Note: the PDK is modified. The flow below ran on ASAP7 with modified .lib files, in which the cells' delays, pin capacitances and power were randomly rescaled. The results are therefore not those of the original ASAP7. The other PDK files (.lef, .gds, wire RC) are unchanged.

--- config.mk ---
export PLATFORM = asap7
export DESIGN_NAME = mpt_fetch_arbiter
export DESIGN_NICKNAME = d
export VERILOG_FILES = /design/src/rtl/mpt_fetch_arbiter.sv
export SDC_FILE = /design/constraint.sdc
export NUM_CORES = 1
export LEC_CHECK = 0
export BUFFER_PORTS_ARGS = -buffer_cell BUFx2_ASAP7_75t_R
export CAP_MARGIN = 10
export CORE_MARGIN = 1
export CORE_UTILIZATION = 40
export CORNER = WC
export CTS_CLUSTER_SIZE = 28
export DETAILED_ROUTE_END_ITERATION = 8
export PLACE_DENSITY_LB_ADDON = 0.1
export SLEW_MARGIN = 20
export SYNTH_ARGS = -nofsm -noshare
export SYNTH_HDL_FRONTEND = slang
export SYNTH_SLANG_ARGS = --single-unit
export WC_NLDM_LIB_FILES = /design/modified/asap7sc7p5t_AO_RVT_SS_nldm_211120.lib /design/modified/asap7sc7p5t_INVBUF_RVT_SS_nldm_220122.lib /design/modified/asap7sc7p5t_OA_RVT_SS_nldm_211120.lib /design/modified/asap7sc7p5t_SIMPLE_RVT_SS_nldm_211120.lib /design/modified/asap7sc7p5t_SEQ_RVT_SS_nldm_220123.lib
--- constraint.sdc ---
# times in ps, capacitances in fF
create_clock -name clk_i -period 510 [get_ports clk_i]
set_clock_uncertainty 15 [all_clocks]
set_input_delay 51 -clock clk_i [delete_from_list [all_inputs] [get_ports clk_i]]
set_output_delay 51 -clock clk_i [all_outputs]
set_load 2 [all_outputs]
--- src/rtl/mpt_fetch_arbiter.sv ---
// rtl/mpt_fetch_arbiter.sv - round-robin MPT fetch arbiter with SPA format check and 2-entry output FIFO
// Optional per-channel saturating fault counters on err_cnt_o: define MPT_FETCH_ERR_CNT_EN.
module mpt_fetch_arbiter #(
    parameter int NUM_CH    = 4,
    parameter int SPA_WIDTH = 64,
    parameter int TAG_WIDTH = 8,
    parameter int CNT_WIDTH = 16
) (
    input  logic                          clk_i,
    input  logic                          rst_i,
    input  logic [NUM_CH-1:0]             ch_valid_i,
    output logic [NUM_CH-1:0]             ch_ready_o,
    input  logic [NUM_CH*4-1:0]           ch_mode_i,
    input  logic [NUM_CH*SPA_WIDTH-1:0]   ch_spa_i,
    input  logic [NUM_CH*TAG_WIDTH-1:0]   ch_tag_i,
    input  logic                          flush_i,
    output logic                          m_valid_o,
    input  logic                          m_ready_i,
    output logic [SPA_WIDTH-1:0]          m_spa_o,
    output logic [3:0]                    m_mode_o,
    output logic [TAG_WIDTH-1:0]          m_tag_o,
    output logic [$clog2(NUM_CH)-1:0]     m_ch_o,
    output logic                          m_walking_o,
    output logic [1:0]                    m_fault_o,
    output logic                          exc_valid_o,
    output logic [$clog2(NUM_CH)-1:0]     exc_ch_o,
    output logic [1:0]                    exc_cause_o
`ifdef MPT_FETCH_ERR_CNT_EN
    ,
    output logic [NUM_CH*CNT_WIDTH-1:0]   err_cnt_o
`endif
);
    localparam int CHW = $clog2(NUM_CH);

    typedef struct packed {
        logic [SPA_WIDTH-1:0] spa;
        logic [3:0]           mode;
        logic [TAG_WIDTH-1:0] tag;
        logic [CHW-1:0]       ch;
        logic                 walk;
        logic                 fault;
    } entry_t;

    logic [CHW-1:0]       rr_q;
    logic [CHW-1:0]       gidx;
    logic [CHW-1:0]       idx;
    logic                 any_valid;
    logic                 accept;
    logic                 pop;
    logic                 fault;
    logic [3:0]           g_mode;
    logic [SPA_WIDTH-1:0] g_spa;
    logic [1:0]           count_q;
    entry_t               ent_q [2];
    entry_t               new_ent;
    logic                 exc_valid_q;
    logic [CHW-1:0]       exc_ch_q;
    logic [1:0]           exc_cause_q;

    // Scan downward so the valid channel closest to rr_q is the last one written.
    always_comb begin
        any_valid = 1'b0;
        gidx      = '0;
        idx       = '0;
        for (int i = NUM_CH - 1; i >= 0; i--) begin
            idx = CHW'((int'(rr_q) + i) % NUM_CH);
            if (ch_valid_i[idx]) begin
                any_valid = 1'b1;
                gidx      = idx;
            end
        end
    end

    always_comb begin
        g_mode = ch_mode_i[gidx*4 +: 4];
        g_spa  = ch_spa_i[gidx*SPA_WIDTH +: SPA_WIDTH];
        case (g_mode)
            4'd1:    fault = |g_spa[63:43];
            4'd2:    fault = |g_spa[63:52];
            4'd3:    fault = 1'b0;
            default: fault = 1'b1;
        endcase
        new_ent.spa   = g_spa;
        new_ent.mode  = g_mode;
        new_ent.tag   = ch_tag_i[gidx*TAG_WIDTH +: TAG_WIDTH];
        new_ent.ch    = gidx;
        new_ent.walk  = !fault;
        new_ent.fault = fault;
        ch_ready_o = '0;
        if (any_valid && count_q != 2'd2 && !flush_i) begin
            ch_ready_o[gidx] = 1'b1;
        end
    end

    assign accept = |ch_ready_o;
    assign pop    = (count_q != 2'd0) && m_ready_i;

    always_ff @(posedge clk_i) begin
        if (rst_i) begin
            count_q     <= '0;
            rr_q        <= '0;
            ent_q[0]    <= '0;
            ent_q[1]    <= '0;
            exc_valid_q <= 1'b0;
            exc_ch_q    <= '0;
            exc_cause_q <= '0;
        end else begin
            exc_valid_q <= accept && fault;
            if (accept) begin
                rr_q <= (int'(gidx) == NUM_CH - 1) ? '0 : gidx + 1'b1;
            end
            if (accept && fault) begin
                exc_ch_q    <= gidx;
                exc_cause_q <= 2'd1;
            end
            if (flush_i) begin
                count_q <= '0;
            end else begin
                count_q <= count_q + {1'b0, accept} - {1'b0, pop};
                if (pop && count_q == 2'd2) begin
                    ent_q[0] <= ent_q[1];
                end
                // A full FIFO never accepts, so the shift above and a push never collide.
                if (accept) begin
                    if (count_q == 2'd0 || (pop && count_q == 2'd1)) begin
                        ent_q[0] <= new_ent;
                    end else begin
                        ent_q[1] <= new_ent;
                    end
                end
            end
        end
    end

    assign m_valid_o   = (count_q != 2'd0);
    assign m_spa_o     = ent_q[0].spa;
    assign m_mode_o    = ent_q[0].mode;
    assign m_tag_o     = ent_q[0].tag;
    assign m_ch_o      = ent_q[0].ch;
    assign m_walking_o = ent_q[0].walk;
    assign m_fault_o   = {1'b0, ent_q[0].fault};
    assign exc_valid_o = exc_valid_q;
    assign exc_ch_o    = exc_ch_q;
    assign exc_cause_o = exc_cause_q;

`ifdef MPT_FETCH_ERR_CNT_EN
    logic [CNT_WIDTH-1:0] cnt_q [NUM_CH];

    always_ff @(posedge clk_i) begin
        for (int k = 0; k < NUM_CH; k++) begin
            if (rst_i) begin
                cnt_q[k] <= '0;
            end else if (accept && fault && int'(gidx) == k && cnt_q[k] != '1) begin
                cnt_q[k] <= cnt_q[k] + 1'b1;
            end
        end
    end

    for (genvar k = 0; k < NUM_CH; k++) begin : g_cnt
        assign err_cnt_o[k*CNT_WIDTH +: CNT_WIDTH] = cnt_q[k];
    end
`endif
endmodule

--- asap7_excerpts/config.mk ---
# Excerpt of asap7/config.mk
# The design's config.mk overrides what is set with ?=.
export DONT_USE_CELLS          = *x1p*_ASAP7* *xp*_ASAP7*
export DONT_USE_CELLS          += SDF* ICG*
export MIN_ROUTING_LAYER       ?= M2
export MIN_CLK_ROUTING_LAYER   ?= M4
export MAX_ROUTING_LAYER       ?= M7
--- asap7_excerpts/tech.lef ---
# Excerpt of asap7/lef/asap7_tech_1x_201209.lef
LAYER M2
  TYPE ROUTING ;
  DIRECTION HORIZONTAL ;
  WIDTH 0.018 ;
  PITCH 0.045 0.036 ;
END M2
LAYER M3
  TYPE ROUTING ;
  DIRECTION VERTICAL ;
  PITCH 0.036 ;
  WIDTH 0.018 ;
END M3
LAYER M4
  TYPE ROUTING ;
  DIRECTION HORIZONTAL ;
  PITCH 0.048 ;
  WIDTH 0.024 ;
END M4
LAYER M5
  TYPE ROUTING ;
  DIRECTION VERTICAL ;
  PITCH 0.048 ;
  WIDTH 0.024 ;
END M5
LAYER M6
  TYPE ROUTING ;
  DIRECTION HORIZONTAL ;
  PITCH 0.064 ;
  WIDTH 0.032 ;
END M6
LAYER M7
  TYPE ROUTING ;
  DIRECTION VERTICAL ;
  PITCH 0.064 ;
  WIDTH 0.032 ;
  TYPE ROUTING ;
  DIRECTION VERTICAL ;
END M7
# Excerpt of asap7/lef/asap7sc7p5t_28_R_1x_220121a.lef
SITE asap7sc7p5t
  CLASS CORE ;
  SIZE 0.054 BY 0.270 ;
END asap7sc7p5t
--- asap7_excerpts/setRC.tcl ---
# Excerpt of asap7/setRC.tcl
# Resistance in kohm and capacitance in fF, per um of wire. Final timing uses extracted values instead.
set_layer_rc -layer M2 -resistance 4.62311E-02 -capacitance 1.84542E-01
set_layer_rc -layer M3 -resistance 3.63251E-02 -capacitance 1.53955E-01
set_layer_rc -layer M4 -resistance 2.03083E-02 -capacitance 1.89434E-01
set_layer_rc -layer M5 -resistance 1.93005E-02 -capacitance 1.71593E-01
set_layer_rc -layer M6 -resistance 1.18619E-02 -capacitance 1.76146E-01
set_layer_rc -layer M7 -resistance 1.25311E-02 -capacitance 1.47030E-01
set_wire_rc -signal -resistance 3.23151E-02 -capacitance 1.73323E-01
set_wire_rc -clock -resistance 5.13971E-02 -capacitance 1.44549E-01
--- asap7_excerpts/modified/cells.lib ---
/* Modified .lib (not the original ASAP7 values) */
/* An excerpt, not the whole library; the values are the modified ones that the flow read. It holds,
   for a selection of cell families, the type with the most instances after synthesis of run 1. Some
   cells of the worst setup path after synthesis of run 1 are included. Some of that path's arcs
   have their delay table, with only the index points near the path's slews and loads. Of an arc's
   conditions, only those that set its delay on the path are kept. Further tables are examples, with
   their first few index points only. Units and nominal conditions, the same in each file, are given
   once. Everything else is left out. */
/* /design/modified/asap7sc7p5t_AO_RVT_SS_nldm_211120.lib (modified) */
library (asap7sc7p5t_AO_RVT_SS_nldm_211120) {
  delay_model : table_lookup;
  capacitive_load_unit (1,ff);
  leakage_power_unit : "1pW";
  time_unit : "1ps";
  voltage_unit : "1V";
  nom_voltage : 0.63;
  lu_table_template (delay_template_7x7_x1) {
    variable_1 : input_net_transition;
    variable_2 : total_output_net_capacitance;
  }
  cell (AO21x1_ASAP7_75t_R) {
    area : 0.08748;
    leakage_power () {
      value : 1755.13;
    }
    pin (Y) {
      direction : output;
      function : "(A1 * A2) + (B)";
      timing () {
        related_pin : "B";
        timing_sense : positive_unate;
        timing_type : combinational;
        when : "(!A1 * A2)";
        cell_fall (delay_template_7x7_x1) {
          index_1 ("20, 40");
          index_2 ("0.72, 1.44, 2.88");
          values ( \
            "34.5517, 39.1385, 46.9929", \
            "39.2113, 43.8005, 51.68" \
          );
        }
      }
    }
    pin (A1) {
      direction : input;
      capacitance : 0.478491;
    }
    pin (A2) {
      direction : input;
      capacitance : 0.491274;
    }
    pin (B) {
      direction : input;
      capacitance : 0.492101;
    }
  }
}
/* /design/modified/asap7sc7p5t_INVBUF_RVT_SS_nldm_220122.lib (modified) */
library (asap7sc7p5t_INVBUF_RVT_SS_nldm_211120) {
  lu_table_template (delay_template_7x7_x1) {
    variable_1 : input_net_transition;
    variable_2 : total_output_net_capacitance;
  }
  power_lut_template (power_template_7x7_x1) {
    variable_1 : input_transition_time;
    variable_2 : total_output_net_capacitance;
  }
  cell (BUFx2_ASAP7_75t_R) {
    area : 0.0729;
    leakage_power () {
      value : 2281.94;
    }
    pin (Y) {
      direction : output;
      function : "A";
      internal_power () {
        related_pin : "A";
        rise_power (power_template_7x7_x1) {
          index_1 ("5, 10, 20");
          index_2 ("1.44, 2.88, 5.76");
          values ( \
            "0.136934, 0.143171, 0.148052", \
            "0.135041, 0.141069, 0.146002", \
            "0.130876, 0.135984, 0.141192" \
          );
        }
      }
    }
    pin (A) {
      direction : input;
      capacitance : 0.35455;
    }
  }
  cell (BUFx6f_ASAP7_75t_R) {
    area : 0.1458;
    pin (Y) {
      direction : output;
      function : "A";
      timing () {
        related_pin : "A";
        timing_sense : positive_unate;
        timing_type : combinational;
        cell_rise (delay_template_7x7_x1) {
          index_1 ("10, 20, 40");
          index_2 ("5.76, 11.52");
          values ( \
            "14.1954, 17.7941", \
            "16.1171, 19.7155", \
            "19.6623, 23.3124" \
          );
        }
      }
    }
    pin (A) {
      direction : input;
      capacitance : 0.783468;
    }
  }
  cell (INVx1_ASAP7_75t_R) {
    area : 0.04374;
    leakage_power () {
      value : 579.87;
    }
    pin (Y) {
      direction : output;
      function : "!A";
      timing () {
        related_pin : "A";
        timing_sense : negative_unate;
        timing_type : combinational;
        cell_rise (delay_template_7x7_x1) {
          index_1 ("5, 10");
          index_2 ("0.72, 1.44");
          values ( \
            "7.05458, 10.3825", \
            "8.3109, 11.6618" \
          );
        }
      }
    }
    pin (A) {
      direction : input;
      capacitance : 0.428287;
    }
  }
}
/* /design/modified/asap7sc7p5t_OA_RVT_SS_nldm_211120.lib (modified) */
library (asap7sc7p5t_OA_RVT_SS_nldm_211120) {
  lu_table_template (delay_template_7x7_x1) {
    variable_1 : input_net_transition;
    variable_2 : total_output_net_capacitance;
  }
  power_lut_template (power_template_7x7_x1) {
    variable_1 : input_transition_time;
    variable_2 : total_output_net_capacitance;
  }
  cell (OA211x2_ASAP7_75t_R) {
    area : 0.11664;
    pin (Y) {
      direction : output;
      function : "(A1 * B * C) + (A2 * B * C)";
      timing () {
        related_pin : "B";
        timing_sense : positive_unate;
        timing_type : combinational;
        when : "(A1 * A2 * C)";
        cell_fall (delay_template_7x7_x1) {
          index_1 ("5, 10, 20");
          index_2 ("1.44, 2.88, 5.76");
          values ( \
            "48.9881, 54.7616, 63.8576", \
            "50.5631, 56.3526, 65.4501", \
            "53.5415, 59.3286, 68.4119" \
          );
        }
      }
    }
    pin (A1) {
      direction : input;
      capacitance : 0.325813;
    }
    pin (A2) {
      direction : input;
      capacitance : 0.34661;
    }
    pin (B) {
      direction : input;
      capacitance : 0.262758;
    }
    pin (C) {
      direction : input;
      capacitance : 0.270112;
    }
  }
  cell (OAI22x1_ASAP7_75t_R) {
    area : 0.1458;
    leakage_power () {
      value : 2216.4;
    }
    pin (Y) {
      direction : output;
      function : "(!A1 * !A2) + (!B1 * !B2)";
      internal_power () {
        related_pin : "B2";
        when : "(!A1 * A2 * !B1)";
        rise_power (power_template_7x7_x1) {
          index_1 ("5, 10, 20");
          index_2 ("0.72, 1.44, 2.88");
          values ( \
            "0.287502, 0.288413, 0.289225", \
            "0.283997, 0.284462, 0.286438", \
            "0.281065, 0.280072, 0.283364" \
          );
        }
      }
    }
    pin (A1) {
      direction : input;
      capacitance : 0.710189;
    }
    pin (A2) {
      direction : input;
      capacitance : 0.809849;
    }
    pin (B1) {
      direction : input;
      capacitance : 0.648125;
    }
    pin (B2) {
      direction : input;
      capacitance : 0.747698;
    }
  }
}
/* /design/modified/asap7sc7p5t_SIMPLE_RVT_SS_nldm_211120.lib (modified) */
library (asap7sc7p5t_SIMPLE_RVT_SS_nldm_211120) {
  lu_table_template (delay_template_7x7_x1) {
    variable_1 : input_net_transition;
    variable_2 : total_output_net_capacitance;
  }
  cell (AND2x2_ASAP7_75t_R) {
    area : 0.08748;
    leakage_power () {
      value : 3274.77;
    }
    pin (Y) {
      direction : output;
      function : "(A * B)";
    }
    pin (A) {
      direction : input;
      capacitance : 0.487771;
    }
    pin (B) {
      direction : input;
      capacitance : 0.534523;
    }
  }
  cell (AND4x1_ASAP7_75t_R) {
    area : 0.10206;
    pin (Y) {
      direction : output;
      function : "(A * B * C * D)";
      timing () {
        related_pin : "D";
        timing_sense : positive_unate;
        timing_type : combinational;
        cell_rise (delay_template_7x7_x1) {
          index_1 ("20, 40, 80");
          index_2 ("0.72, 1.44");
          values ( \
            "35.2854, 40.2393", \
            "37.8411, 42.769", \
            "41.9436, 47.04" \
          );
        }
      }
    }
    pin (A) {
      direction : input;
      capacitance : 0.602836;
    }
    pin (B) {
      direction : input;
      capacitance : 0.556926;
    }
    pin (C) {
      direction : input;
      capacitance : 0.552967;
    }
    pin (D) {
      direction : input;
      capacitance : 0.573864;
    }
  }
  cell (NAND2x1_ASAP7_75t_R) {
    area : 0.08748;
    leakage_power () {
      value : 1244.28;
    }
    pin (Y) {
      direction : output;
      function : "(!A) + (!B)";
      timing () {
        related_pin : "A";
        timing_sense : negative_unate;
        timing_type : combinational;
        cell_rise (delay_template_7x7_x1) {
          index_1 ("20, 40");
          index_2 ("0.72, 1.44");
          values ( \
            "18.29, 22.6087", \
            "24.3426, 29.2886" \
          );
        }
      }
    }
    pin (A) {
      direction : input;
      capacitance : 0.878654;
    }
    pin (B) {
      direction : input;
      capacitance : 0.878222;
    }
  }
  cell (NOR2x1_ASAP7_75t_R) {
    area : 0.08748;
    leakage_power () {
      value : 1014.4;
    }
    pin (Y) {
      direction : output;
      function : "(!A * !B)";
      timing () {
        related_pin : "A";
        timing_sense : negative_unate;
        timing_type : combinational;
        cell_rise (delay_template_7x7_x1) {
          index_1 ("5, 10, 20");
          index_2 ("0.72, 1.44, 2.88");
          values ( \
            "9.62184, 12.8304, 19.1775", \
            "10.748, 13.9804, 20.3536", \
            "12.6975, 15.954, 22.366" \
          );
        }
      }
    }
    pin (A) {
      direction : input;
      capacitance : 0.752164;
    }
    pin (B) {
      direction : input;
      capacitance : 0.764523;
    }
  }
  cell (OR2x2_ASAP7_75t_R) {
    area : 0.08748;
    leakage_power () {
      value : 2699.8;
    }
    pin (Y) {
      direction : output;
      function : "(A) + (B)";
      timing () {
        related_pin : "A";
        timing_sense : positive_unate;
        timing_type : combinational;
        cell_rise (delay_template_7x7_x1) {
          index_1 ("5, 10");
          index_2 ("1.44, 2.88, 5.76");
          values ( \
            "15.6378, 18.8186, 24.5757", \
            "16.7666, 19.9445, 25.7197" \
          );
        }
      }
    }
    pin (A) {
      direction : input;
      capacitance : 0.354776;
    }
    pin (B) {
      direction : input;
      capacitance : 0.365116;
    }
  }
  cell (TIELOx1_ASAP7_75t_R) {
    area : 0.04374;
    leakage_power () {
      value : 1.75182;
    }
    pin (L) {
      direction : output;
      function : "0";
    }
  }
  cell (XNOR2x2_ASAP7_75t_R) {
    area : 0.16038;
    leakage_power () {
      value : 2492.77;
    }
    pin (Y) {
      direction : output;
      function : "(A * B) + (!A * !B)";
      timing () {
        related_pin : "A";
        timing_sense : positive_unate;
        timing_type : combinational;
        when : "B";
        cell_rise (delay_template_7x7_x1) {
          index_1 ("5, 10, 20");
          index_2 ("1.44, 2.88, 5.76");
          values ( \
            "16.7575, 19.8501, 25.1935", \
            "17.4529, 20.5466, 25.8906", \
            "18.8236, 21.9116, 27.2573" \
          );
        }
      }
    }
    pin (A) {
      direction : input;
      capacitance : 0.748819;
    }
    pin (B) {
      direction : input;
      capacitance : 0.712797;
    }
  }
}
/* /design/modified/asap7sc7p5t_SEQ_RVT_SS_nldm_220123.lib (modified) */
library (asap7sc7p5t_SEQ_RVT_SS_nldm_220123) {
  lu_table_template (delay_template_7x7) {
    variable_1 : input_net_transition;
    variable_2 : total_output_net_capacitance;
  }
  power_lut_template (passive_power_template_7x1) {
    variable_1 : input_transition_time;
  }
  cell (DFFHQNx1_ASAP7_75t_R) {
    area : 0.2916;
    leakage_power () {
      value : 2801.93;
    }
    pin (QN) {
      direction : output;
      function : "IQN";
      timing () {
        related_pin : "CLK";
        timing_sense : non_unate;
        timing_type : rising_edge;
        cell_rise (delay_template_7x7) {
          index_1 ("5, 10");
          index_2 ("1.44, 2.88, 5.76");
          values ( \
            "63.5238, 73.9088, 91.4311", \
            "65.0193, 75.4092, 92.9285" \
          );
        }
      }
    }
    pin (CLK) {
      direction : input;
      capacitance : 0.339445;
      internal_power () {
        when : "(!D * !QN)";
        fall_power (passive_power_template_7x1) {
          index_1 ("5, 10, 20");
          values ( \
            "0.248216, 0.247059, 0.244806" \
          );
        }
      }
    }
    pin (D) {
      direction : input;
      capacitance : 0.398792;
    }
    ff (IQN,IQNN) {
      clocked_on : "CLK";
      next_state : "!D";
    }
  }
}
# results with the modified .lib
Word level (Yosys, flattened, before mapping):

Memories as Yosys holds them, arrays and structs flattened.
Index checks and enable logic that the tools add are counted.
Widths: inputs -> output; s select.

* magnitude comparators: 6
* equality and inequality tests: 7
* multiplexer cells: 40
* bitwise operators: 3
* reductions and logical operators: 16
* shifts and indexed selects: 3
* add/subtract/negate cells: 6

Operators by type and width (count)
* $shiftx 256x9->64: 1
* $mux 80: 3
* $shiftx 32x6->8: 1
* $mux 1: 25
* $reduce_or 21->1: 1
* $shiftx 16x5->4: 1
* $lt 2x3->1 const B: 5
* $reduce_or 12->1: 1
* $mux 2: 5
* $bmux 1 s2: 4
* $eq 4x2->1 const B: 2
* $logic_and 1x1->1: 7
* $add 2x1->2 const B: 2
* $add 2x2->2 const B: 2
* $eq 2x1->1 const B: 2
* $eq 4x1->1 const B: 1
* $mux 4: 1
* $reduce_or 4->1: 1
* $or 1x1->1: 3
* $pmux 1 s3: 1
* $add 2x1->2: 1
* $demux 1 s2: 1
* $eq 2x2->1 const B: 1
* $ge 2x1->1 const B: 1
* other kinds (7): 8

* memories: 1
* logic and storage cells: 87
* bits in writable memories: 160
* input bits: 312
* output and inout bits: 91
* register bits: 8

Memory list
* ent_q: words 2, bits a word 80, read ports 2, clocked after memory_dff 0, wr ports 2, line 54 `entry_t ent_q [2];`

Depth between registers and ports, before layout:

Gate-level depths: netlist of run 1.

* depth after elaboration: 18
* mapped depth: 15
* gate-level depth less buffers: 10

Worst setup path before layout of run 1:

Ideal clock, no wire load.

* path type: reg-to-reg
* start: reg rr_q[0]
* end: reg exc_ch_q[0], in the netlist exc_ch_o[0]
* path buffers: 4
* stages on the path, launching flop included: 15
* slack: 36.8 ps
* setup time: 23.1 ps
* data arrival time: 435.1 ps
* data required time: 471.9 ps
* cell sequence: DFFHQNx1 NAND2x1 OA211x2 BUFx6f OAI21x1 BUFx6f BUFx3 BUFx3 AOI211x1 AO21x1 NAND2x1 AOI211x1 NAND2x1 AND4x1 AO21x2

* cells in the longest elaborated chain, start to end: 14
* elaborated cells on any way between the ends: 37

RTL lines
* start: declaration: line 44 `logic [CHW-1:0] rr_q;`
* start signal: assignment: line 110 `rr_q <= (int'(gidx) == NUM_CH - 1) ? '0 : gidx + 1'b1;`
* parallel branches: the longest is 14 deep, another holds $add 2x2->2
* end signal: assignment: line 113 `exc_ch_q <= gidx;`
* end: declaration: line 57 `logic [CHW-1:0] exc_ch_q;`

Parallel ways; which one is timed is not known. The select of a mux whose other input is x is not followed.
A chain may end at the register's enable or synchronous reset.

Final worst setup path of run 1:

Ends and elaborated chain as after synthesis.

The excerpt's cells in the synthesized netlist of run 1:

Instances and area
* INVx1: count 225, total area 9.842 um^2
* BUFx2: count 181, total area 13.195 um^2
* DFFHQNx1: count 168, total area 48.989 um^2
* OAI22x1: count 91, total area 13.268 um^2
* AO21x1: count 87, total area 7.611 um^2
* OA211x2: count 86, total area 10.031 um^2
* NAND2x1: count 69, total area 6.036 um^2
* OR2x2: count 54, total area 4.724 um^2
* AND2x2: count 29, total area 2.537 um^2
* BUFx6f: count 4, total area 0.583 um^2
* AND4x1: count 4, total area 0.408 um^2
* NOR2x1: count 4, total area 0.350 um^2
* XNOR2x2: count 1, total area 0.160 um^2
* TIELOx1: count 1, total area 0.044 um^2
* other types (19): count 202, total area 30.589 um^2
* all cells: count 1206, total area 148.366 um^2

Cell delays on the worst setup path before layout of run 1:

Ideal clock, no wire load.

* path type: reg-to-reg
* launch clock arrival: 0.0 ps

Arc by arc
* DFFHQNx1: timing arc CLK->QN, edges rise->rise, input slew 0.0 ps, fanout 5, load capacitance 3.04 fF, cell delay 73.4 ps, arrival at the output 73.4 ps
* NAND2x1: timing arc A->Y, edges rise->fall, input slew 50.6 ps, fanout 1, load capacitance 0.26 fF, cell delay 15.1 ps, arrival at the output 88.5 ps
* OA211x2: timing arc B->Y, edges fall->fall, input slew 11.6 ps, fanout 2, load capacitance 1.19 fF, cell delay 50.0 ps, arrival at the output 138.5 ps
* BUFx6f: timing arc A->Y, edges fall->fall, input slew 21.6 ps, fanout 10, load capacitance 4.17 fF, cell delay 16.7 ps, arrival at the output 155.2 ps
* OAI21x1: timing arc A1->Y, edges fall->rise, input slew 7.8 ps, fanout 1, load capacitance 0.78 fF, cell delay 15.2 ps, arrival at the output 170.4 ps
* BUFx6f: timing arc A->Y, edges rise->rise, input slew 22.1 ps, fanout 9, load capacitance 7.07 fF, cell delay 17.3 ps, arrival at the output 187.7 ps
* BUFx3: timing arc A->Y, edges rise->rise, input slew 12.4 ps, fanout 10, load capacitance 6.42 fF, cell delay 19.6 ps, arrival at the output 207.3 ps
* BUFx3: timing arc A->Y, edges rise->rise, input slew 19.7 ps, fanout 10, load capacitance 5.68 fF, cell delay 20.1 ps, arrival at the output 227.4 ps
* AOI211x1: timing arc A2->Y, edges rise->fall, input slew 17.8 ps, fanout 1, load capacitance 0.49 fF, cell delay 22.4 ps, arrival at the output 249.8 ps
* AO21x1: timing arc B->Y, edges fall->fall, input slew 26.6 ps, fanout 3, load capacitance 1.98 fF, cell delay 43.6 ps, arrival at the output 293.4 ps
* NAND2x1: timing arc A->Y, edges fall->rise, input slew 27.0 ps, fanout 1, load capacitance 0.84 fF, cell delay 21.2 ps, arrival at the output 314.6 ps
* AOI211x1: timing arc C->Y, edges rise->fall, input slew 23.2 ps, fanout 3, load capacitance 1.86 fF, cell delay 22.6 ps, arrival at the output 337.2 ps
* NAND2x1: timing arc B->Y, edges fall->rise, input slew 54.0 ps, fanout 5, load capacitance 2.78 fF, cell delay 38.8 ps, arrival at the output 376.0 ps
* AND4x1: timing arc D->Y, edges rise->rise, input slew 47.9 ps, fanout 1, load capacitance 0.49 fF, cell delay 37.1 ps, arrival at the output 413.0 ps
* AO21x2: timing arc B->Y, edges rise->rise, input slew 15.3 ps, fanout 1, load capacitance 0.40 fF, cell delay 22.0 ps, arrival at the output 435.1 ps

* data arrival time: 435.1 ps
* data required time: 471.9 ps
* slack: 36.8 ps

# results with the modified .lib
==> results of run 1 <==
-- path summary, 6_finish.rpt --
path	from	to	slack (ps)	depth (start not counted)
max reg2reg	rr_q[0]$_SDFFE_PP0P_	exc_ch_o[0]$_SDFFE_PP0P_	15	13
min	rst_i	exc_cause_o[0]$_SDFFE_PP0P_	11	3
min reg2reg	ent_q[0][116]$_SDFFCE_PN0P_	ent_q[0][116]$_SDFFCE_PN0P_	44	1
max	rr_q[0]$_SDFFE_PP0P_	exc_ch_o[0]$_SDFFE_PP0P_	15	13
-- Yosys cell counts, drive strengths merged --
cell    count  area [µm²]
OA22        4      0.5832
INV       225       9.842
OA31        3      0.6561
AND4        4      0.4082
AND2       29       2.537
AOI211      4      0.6998
AO32        2      0.2333
DFFHQN    168       48.99
OA222      76       13.30
OAI22      91       13.27
OR3         6      0.5249
AO22        4      0.5249
AO31        1      0.2333
OAI21      54       6.299
OR2        54       4.724
OA21        3      0.3062
AND3        7      0.6124
XNOR2       1      0.1604
OA211      86       10.03
AO21       89       7.815
NOR3        2      0.3208
NAND2      69       6.036
AOI21       6      0.6998
NOR2        4      0.3499
BUF       192       14.57
AO211      18       4.199
TIELO       1     0.04374
AOI221      1      0.2041
OR4         2      0.2041
-- power by group --
group	internal [mW]	switching (mW)
clock	0.123	0.0972
combinational	0.153	0.144
sequential	0.194	0.0118
-- metrics by stage --
stage / instances / util (%) / TNS, ps / area, µm² / setup slack (ps)
after global placement: 1588 / 46.59 / 0 / 171.7 / 6.030
after detailed placement: 1588 / 46.59 / -8.823 / 171.7 / -4.738
after floorplan: 1207 / - / 0 / 148.4 / 36.78
after CTS: 1622 / 48.11 / 0 / 177.3 / 3.467
final: 1625 / 48.25 / 0 / 177.8 / 14.68
after global routing: 1625 / 48.25 / -0.1441 / 177.8 / -0.1441
-- final cells by class --
type                       instances  share of cell area (%)
inverter                         225                   5.535
multi-input combinational        620                   42.18
sequential                       168                   27.55
clock inverter                    12                  0.9921
tie                                2                 0.04920
timing repair buffer             436                   19.33
clock buffer                      20                   2.042
tap                              142                   2.329
-- cells by family (layout without fill, tap and decap cells) --
family | after synthesis | in the layout
flops | 168 | 168
simple gates | 177 | 177
xor+xnor | 1 | 1
compound gates | 442 | 442
other cells | 1 | 2
buf+inv | 417 | 693
-- layer usage --
metal  up-vias  share of wire, %
M1        4651                 -
M2        6440                41
M3         759                43
M4         225                11
M5           0               5.0
M6           0                 0
M7           -                 0
-- worst max-delay path, stage by stage (launching register included) --
cell and delay (ps):
DFFHQNx1 65, BUFx6f 16, NAND2x1 9, OA211x2 58, OAI21x1 26, BUFx6f 24, BUFx8 30, AO211x2 50
AO22x1 39, NOR3x1 14, AO31x2 38, NAND2x2 25, AND4x1 36, AO21x2 23
-- state kept, by name, indices dropped and copies added (netlist names) --
signal and flops:
exc_cause_o 1, rr_q 2, count_q 2, exc_ch_o 2, exc_valid_o 1, ent_q 160
-- repair_timing --
action | CTS | global route
setup buffers | 1 | 3
hold endpoints to repair | 1 | 0
hold buffers | 1 | 0
pin swaps | 0 | 3
endpoints found under the setup margin | 2 | 2
resized for setup | 0 | 2
==> impl_metrics.ini, run 1 <==
[outcome]
status = finished, final reports clean

[cts]
htreeDepth = 4
clock_latency_ps = 56
cts_sinks = 168
path_clk_slew_ps = 14
cts-root-buf = BUFx4
cts_buffers = 17
cts_tree = built
clockBufferDepth = 2

[detailed_routing]
drc = 0
drt-m2-wl_um = 1633
via_count = 12080
m3WireLength_um = 1744
m4_length_um = 441
final_antenna_net_count = 0
drt_first_pass_iters = 4
drt-total-wl_um = 4018
via_per_inst = 7.431
wl_per_cell_um = 2.473
drtIter0Drc = 288

[yosys]
seq_area_frac_synth_pct = 33.02
synth.yosys.warnings = 1
yosys.area_share.adder_pct = 0
synth_xor_area_share_pct = 0.1081
yosys_register_bits = 168
synth_comb_area_leader = compound AO/OA/AOI/OAI gates
synth_area_um2 = 148.4
synth.distinct_cells = 33
avgSynthCellArea_um2 = 0.1230
synth-compound-area-share_pct = 39.80
netlist_instances = 1206
yosys.area_share.simple_pct = 10.59

[critical_path]
critPathKind = register to register
worstPathMaxFanout = 53
cp-start-kind = register
endpoint_kind = register
critical_path_required_ps = 533
cp.arrival_ps = 518

[timing]
slew_viol_final = 0
fmax_ghz = 2.019
holdWs_ps = 11.30
hold_viol_final = 0
fin_crit_sh_pct = 97.12
setup_violations = 0
tightest_slew_ps = 155.6
slew_headroom_pct = 51.39
period_minus_slack_ps = 495.3

[pwr]
total_power_uw = 725.6
p_per_area_nw_per_um2 = 4081
leakage_nw = 2179
vdd_drop_max_mv = 1.946

[grt]
m2_usage_pct = 24.94
grt-busiest-layer = M2
m4_usage_pct = 4.534
grt_max_degree = 81
grt_usage_pct = 10.50
m3_usage_pct = 18.86
overflow = 0
grt_pass1_vias = 11330
grt_pass1_wl_um = 6118

[min_path]
hold_class = input pin to register

[floorplan]
rows = 71
die-area_um2 = 451.9
die-width_um = 21.26
pin_count = 403
fp.coreArea_um2 = 368.5
initial_core_util_pct = 40.26
fp.dieH_um = 21.26

[layout]
syn2layout_area_growth_pct = 19.85
drive_gt1_share_pct = 50.37
antenna_cells = 0
seq_area_um2 = 48.99
multi_input_comb_area_um2 = 75.00
final_common_cell = BUFx2
num-nets-final = 1782
final_cell_mix = 403 x BUFx2, 225 x INVx1, 168 x DFFHQNx1
fillerInstances = 2036

[placement]
portBuffers = 400
gp_congestion = 0.5573
dp_hpwl_um = 3041

[job]
cap_violations = 0
Note: power is estimated with default switching activity, not from simulation.
==> inputs of run 2 (changes only) <==
CORE_ASPECT_RATIO = 1.1   (was unset)
SLEW_MARGIN = unset   (was 20)
# results with the modified .lib
==> impl_metrics.ini, run 2 (synthesized netlist as in run 1, its figures left out) <==
[critical_path]
crit_top_cell = BUFx6f
crit_path_max_incr_delay_ps = 68
worstPathMaxFanout = 88
cp-start-kind = register
ff2ff_path_depth = 11
critical_path_required_ps = 536
worstPathCellList = INVx1, OA211x2, BUFx6f, OAI21x1, BUFx6f, BUFx6f, NAND2x1, OA211x2, AO21x1, OA222x2, INVx1
slowest_stage = DFFHQNx1
cp.arrival_ps = 524
critPathKind = register to register
endpoint_kind = register

[detailed_routing]
m3WireLength_um = 1796
drtIter0Drc = 240
final_antenna_net_count = 0
wl_per_cell_um = 2.464
m4_length_um = 433
via_count = 11880
drt-m2-wl_um = 1549
drt-total-wl_um = 4022
drt_first_pass_iters = 4
via_per_inst = 7.278
drc = 0

[floorplan]
die-width_um = 20.36
fp.coreArea_um2 = 365.8
rows = 74
die-area_um2 = 452.0
initial_core_util_pct = 40.56
pin_count = 403
fp.dieH_um = 22.20

[pwr]
leakage_nw = 2183
p_per_area_nw_per_um2 = 4109
vdd_drop_max_mv = 1.949

[timing]
rsz0062_at_grt = false
setup_violations = 0
hold_viol_final = 0
fmax_ghz = 2.009
tightest_slew_ps = 191.6
slew_headroom_pct = 40.11
slew_viol_final = 0
fin_crit_sh_pct = 97.59
period_minus_slack_ps = 497.7
tns_ps = 0

[grt]
grt_pass1_vias = 11290
grt_pass1_wl_um = 5991
overflow = 0
grt_max_degree = 89
grt_usage_pct = 10.44

[layout]
fillerInstances = 2005
final_common_cell = BUFx2
num-nets-final = 1783
final_cell_mix = 401 x BUFx2, 225 x INVx1, 168 x DFFHQNx1
syn2layout_area_growth_pct = 20.10
largest_reg_flops = 160
fin_util_pct = 48.72
antenna_cells = 0
top_register = ent_q
drive_gt1_share_pct = 50.34

[cts]
clockBufferDepth = 2
cts_sinks = 168
htreeDepth = 4
cts_tree = built
cts-root-buf = BUFx4
clock_latency_ps = 57
path_clk_slew_ps = 12
cts_buffers = 17
post_cts_resize_count = 0

[placement]
portBuffers = 400
gp_congestion = 0.5573
dp_hpwl_um = 2999

[min_path]
hold_class = input pin to register
holdPathStages = 3

[outcome]
status = finished, final reports clean

[job]
cap_violations = 0
-- run 2: through the flow --
step	std cells	area [µm²]	total power, mW	hold WS, ps	setup WS, ps
3_5_place_dp	1594	171.9	0.5081	43.95	12.19
6_report	1632	178.2	0.7321	11.52	12.27
5_1_grt	1632	178.2	0.7644	8.461	1.278
3_3_place_gp	1594	171.9	0.5074	43.24	17.31
2_1_floorplan	1207	148.4	0.4404	42.16	36.78
4_1_cts	1627	177.5	0.7353	7.914	14.75
-- run 2: path summary, 6_finish.rpt --
| check | end | slack (ps) | startpoint |
|---|---|---|---|
| hold reg to reg | ent_q[0][116]$_SDFFCE_PN0P_ | 44 | ent_q[0][116]$_SDFFCE_PN0P_ |
| setup reg to reg | ent_q[0][58]$_SDFFCE_PN0P_ | 12 | rr_q[1]$_SDFFE_PP0P_ |
| setup / recovery | ent_q[0][58]$_SDFFCE_PN0P_ | 12 | rr_q[1]$_SDFFE_PP0P_ |
| hold / removal | exc_cause_o[0]$_SDFFE_PP0P_ | 12 | rst_i |
-- run 2: area by class of cell --
class                           count  area, µm²  share of cell area, %
Multi-Input combinational cell    620      74.94                  42.06
Sequential cell                   168      48.99                  27.49
Timing Repair Buffer              437      34.48                  19.35
Inverter                          225      9.842                  5.523
Tap cell                          148      4.316                  2.422
Clock buffer                       18      3.485                  1.956
Clock inverter                     14      2.041                  1.146
Tie cell                            2    0.08748                0.04910
-- run 2: what timing repair did --
action | in CTS | in global routing
setup buffers | 0 | 5
setup endpoints to repair | 0 | 2
hold buffers | 1 | 0
endpoints found under the hold margin | 1 | 0
-- run 2: report_power, final --
group,switching (mW),internal [mW],total (mW)
clock network,0.103,0.122,0.225
logic,0.145,0.154,0.300
registers,0.0119,0.194,0.207
-- run 2: routing by layer --
metal / track usage (%) / share of wire, %
M7: 0 / 0
M2: 23.03 / 39
M5: 3.975 / 6.0
M3: 19.95 / 45
M6: 0 / 0
M4: 4.290 / 11
-- run 2: critical path: cells and delay by family, from the launching register on --
kind                   cells  cell delay [ps]
AOI/OAI and AO/OA          5              215
buffers and inverters      5               92
DFF                        1               68
and+or+nand+nor            1               24
==> inputs of run 3 (changes only) <==
clock period = 440 ps   (was 510 ps; I/O delays follow)
# results with the modified .lib
==> impl_metrics.ini, run 3 (synthesized netlist as in run 1, its figures left out) <==
[placement]
gp_congestion = 0.5601
place_ws_ps = -50.31
dp_hpwl_um = 3054
portBuffers = 400

[grt]
grt-busiest-layer = M2
m4_usage_pct = 3.951
m3_usage_pct = 20.31
overflow = 0
grt_usage_pct = 10.82
grt_pass1_vias = 11500
m2_usage_pct = 24.97
grt_pass1_wl_um = 6206
grt_max_degree = 81

[timing]
setup_violations = 62
hold_viol_final = 0
worst_slack_ps = -34.91
rsz0062_at_grt = true
fin_crit_sh_pct = 107.9
period_minus_slack_ps = 474.9
fmax_ghz = 2.106
tightest_slew_ps = 136.7
slew_headroom_pct = 57.27
slew_viol_final = 0

[floorplan]
pin_count = 403
initial_core_util_pct = 40.56
fp.coreArea_um2 = 365.8
die-area_um2 = 452.0
fp.dieH_um = 22.20
die-width_um = 20.36
rows = 74

[pwr]
total_power_uw = 931.2
p_per_area_nw_per_um2 = 4845
vdd_drop_max_mv = 1.873
switchingPower_uw = 320.8
p_seq_share_pct = 25.7
power_frac_comb_pct = 46.5
pwr-share-clk_pct = 27.8
intPower_uw = 607.9
p_sw_share_pct = 34.45
leakage_nw = 2498

[critical_path]
critical_path_required_ps = 464
worstPathMaxFanout = 12
critPathBufInv = 4
path_delay_family = compound AO/OA/AOI/OAI gates
cp-start-kind = register
endpoint_kind = register
crit_top_cell = BUFx6f
worstPathCellList = BUFx6f, NAND2x2, OA211x2, BUFx3, OA211x2, AO211x2, AO22x1, OA31x2, AOI211x1, BUFx6f, BUFx6f, AO21x1, AO21x2
cp.arrival_ps = 499
crit_path_max_incr_delay_ps = 60
slowest_stage = DFFHQNx1
critPathKind = register to register

[cts]
cts_buffers = 17
cts_sinks = 168
path_clk_slew_ps = 12
cts-root-buf = BUFx4
clockBufferDepth = 2
htreeDepth = 4
clock_latency_ps = 56
cts_tree = built

[layout]
top_register = ent_q
final_common_cell = BUFx2
final_cell_mix = 401 x BUFx2, 225 x INVx1, 168 x DFFHQNx1
antenna_cells = 0
drive_gt1_share_pct = 56.20
largest_reg_flops = 160
num-nets-final = 1856
syn2layout_area_growth_pct = 29.53

[detailed_routing]
m4_length_um = 419
drt-total-wl_um = 4125
drtIter0Drc = 278
m3WireLength_um = 1851
wl_per_cell_um = 2.419
drc = 0
via_count = 12180
via_per_inst = 7.146
final_antenna_net_count = 0
drt-m2-wl_um = 1624
drt_first_pass_iters = 3

[outcome]
failed_checks = setup timing
status = finished, violations left

[min_path]
hold_class = input pin to register

[job]
cap_violations = 0
==> run 3: tightest hold or removal path, delay by kind of cell <==
| kind | cells | cell delay [ps] |
|---|---|---|
| AOI/OAI and AO/OA | 1 | 14 |
| buffers and inverters | 2 | 30 |
==> run 3: layer usage <==
metal / part of all wire (%) / vias to the layer above
M1: - / 4799
M2: 39 / 6386
M3: 45 / 784
M4: 10 / 215
M5: 5.6 / 0
M6: 0 / 0
M7: 0 / -
==> run 3: per-stage QoR <==
step                      utilization (%)  std cells  TNS [ps]  instance area, µm²  hold WS [ps]
after global placement              48.82       1640    -290.8               178.6         43.22
after detailed placement            48.82       1640    -381.1               178.6         43.99
after floorplan                         -       1207    -103.2               148.9         42.16
final                               52.54       1705    -919.9               192.2         5.673
after CTS                           51.31       1690    -173.6               187.7         1.671
after global routing                52.54       1705     -1589               192.2         1.850
==> run 3: repair_timing <==
item / CTS / global route
hold buffers: 1 / 0
setup buffers: 13 / 14
gates resized for setup: 26 / 42
hold endpoints to repair: 1 / 0
pin swaps: 30 / 84
gates cloned: 4 / 1
endpoints found under the setup margin: 25 / 76
==> run 3: power by group through the flow <==
| stage | combinational, mW | clock, mW | sequential, mW |
|---|---|---|---|
| 6_report | 0.433 | 0.259 | 0.239 |
| 5_1_grt | 0.456 | 0.274 | 0.241 |
| 4_1_cts | 0.411 | 0.262 | 0.240 |
| 3_5_place_dp | 0.387 | 0 | 0.243 |
| 3_3_place_gp | 0.387 | 0 | 0.243 |
| 2_1_floorplan | 0.273 | 0 | 0.240 |
==> run 3: cell type report <==
class	instances	area, µm²
tap	148	4.316
fill	2038	173.6
inverter	225	9.842
sequential	168	48.99
tie	2	0.08748
clock inverter	15	2.070
clock buffer	17	3.368
multi-input combinational	620	78.03
timing repair buffer	510	45.48
==> run 3: worst paths after layout <==
check,endpoint,slack [ps],depth (start not counted),startpoint
max,exc_ch_o[0]$_SDFFE_PP0P_,-35,13,rr_q[0]$_SDFFE_PP0P_
min,exc_cause_o[0]$_SDFFE_PP0P_,6,3,rst_i
min reg2reg,ent_q[0][125]$_SDFFCE_PN0P_,44,1,ent_q[0][125]$_SDFFCE_PN0P_
max reg2reg,exc_ch_o[0]$_SDFFE_PP0P_,-35,13,rr_q[0]$_SDFFE_PP0P_
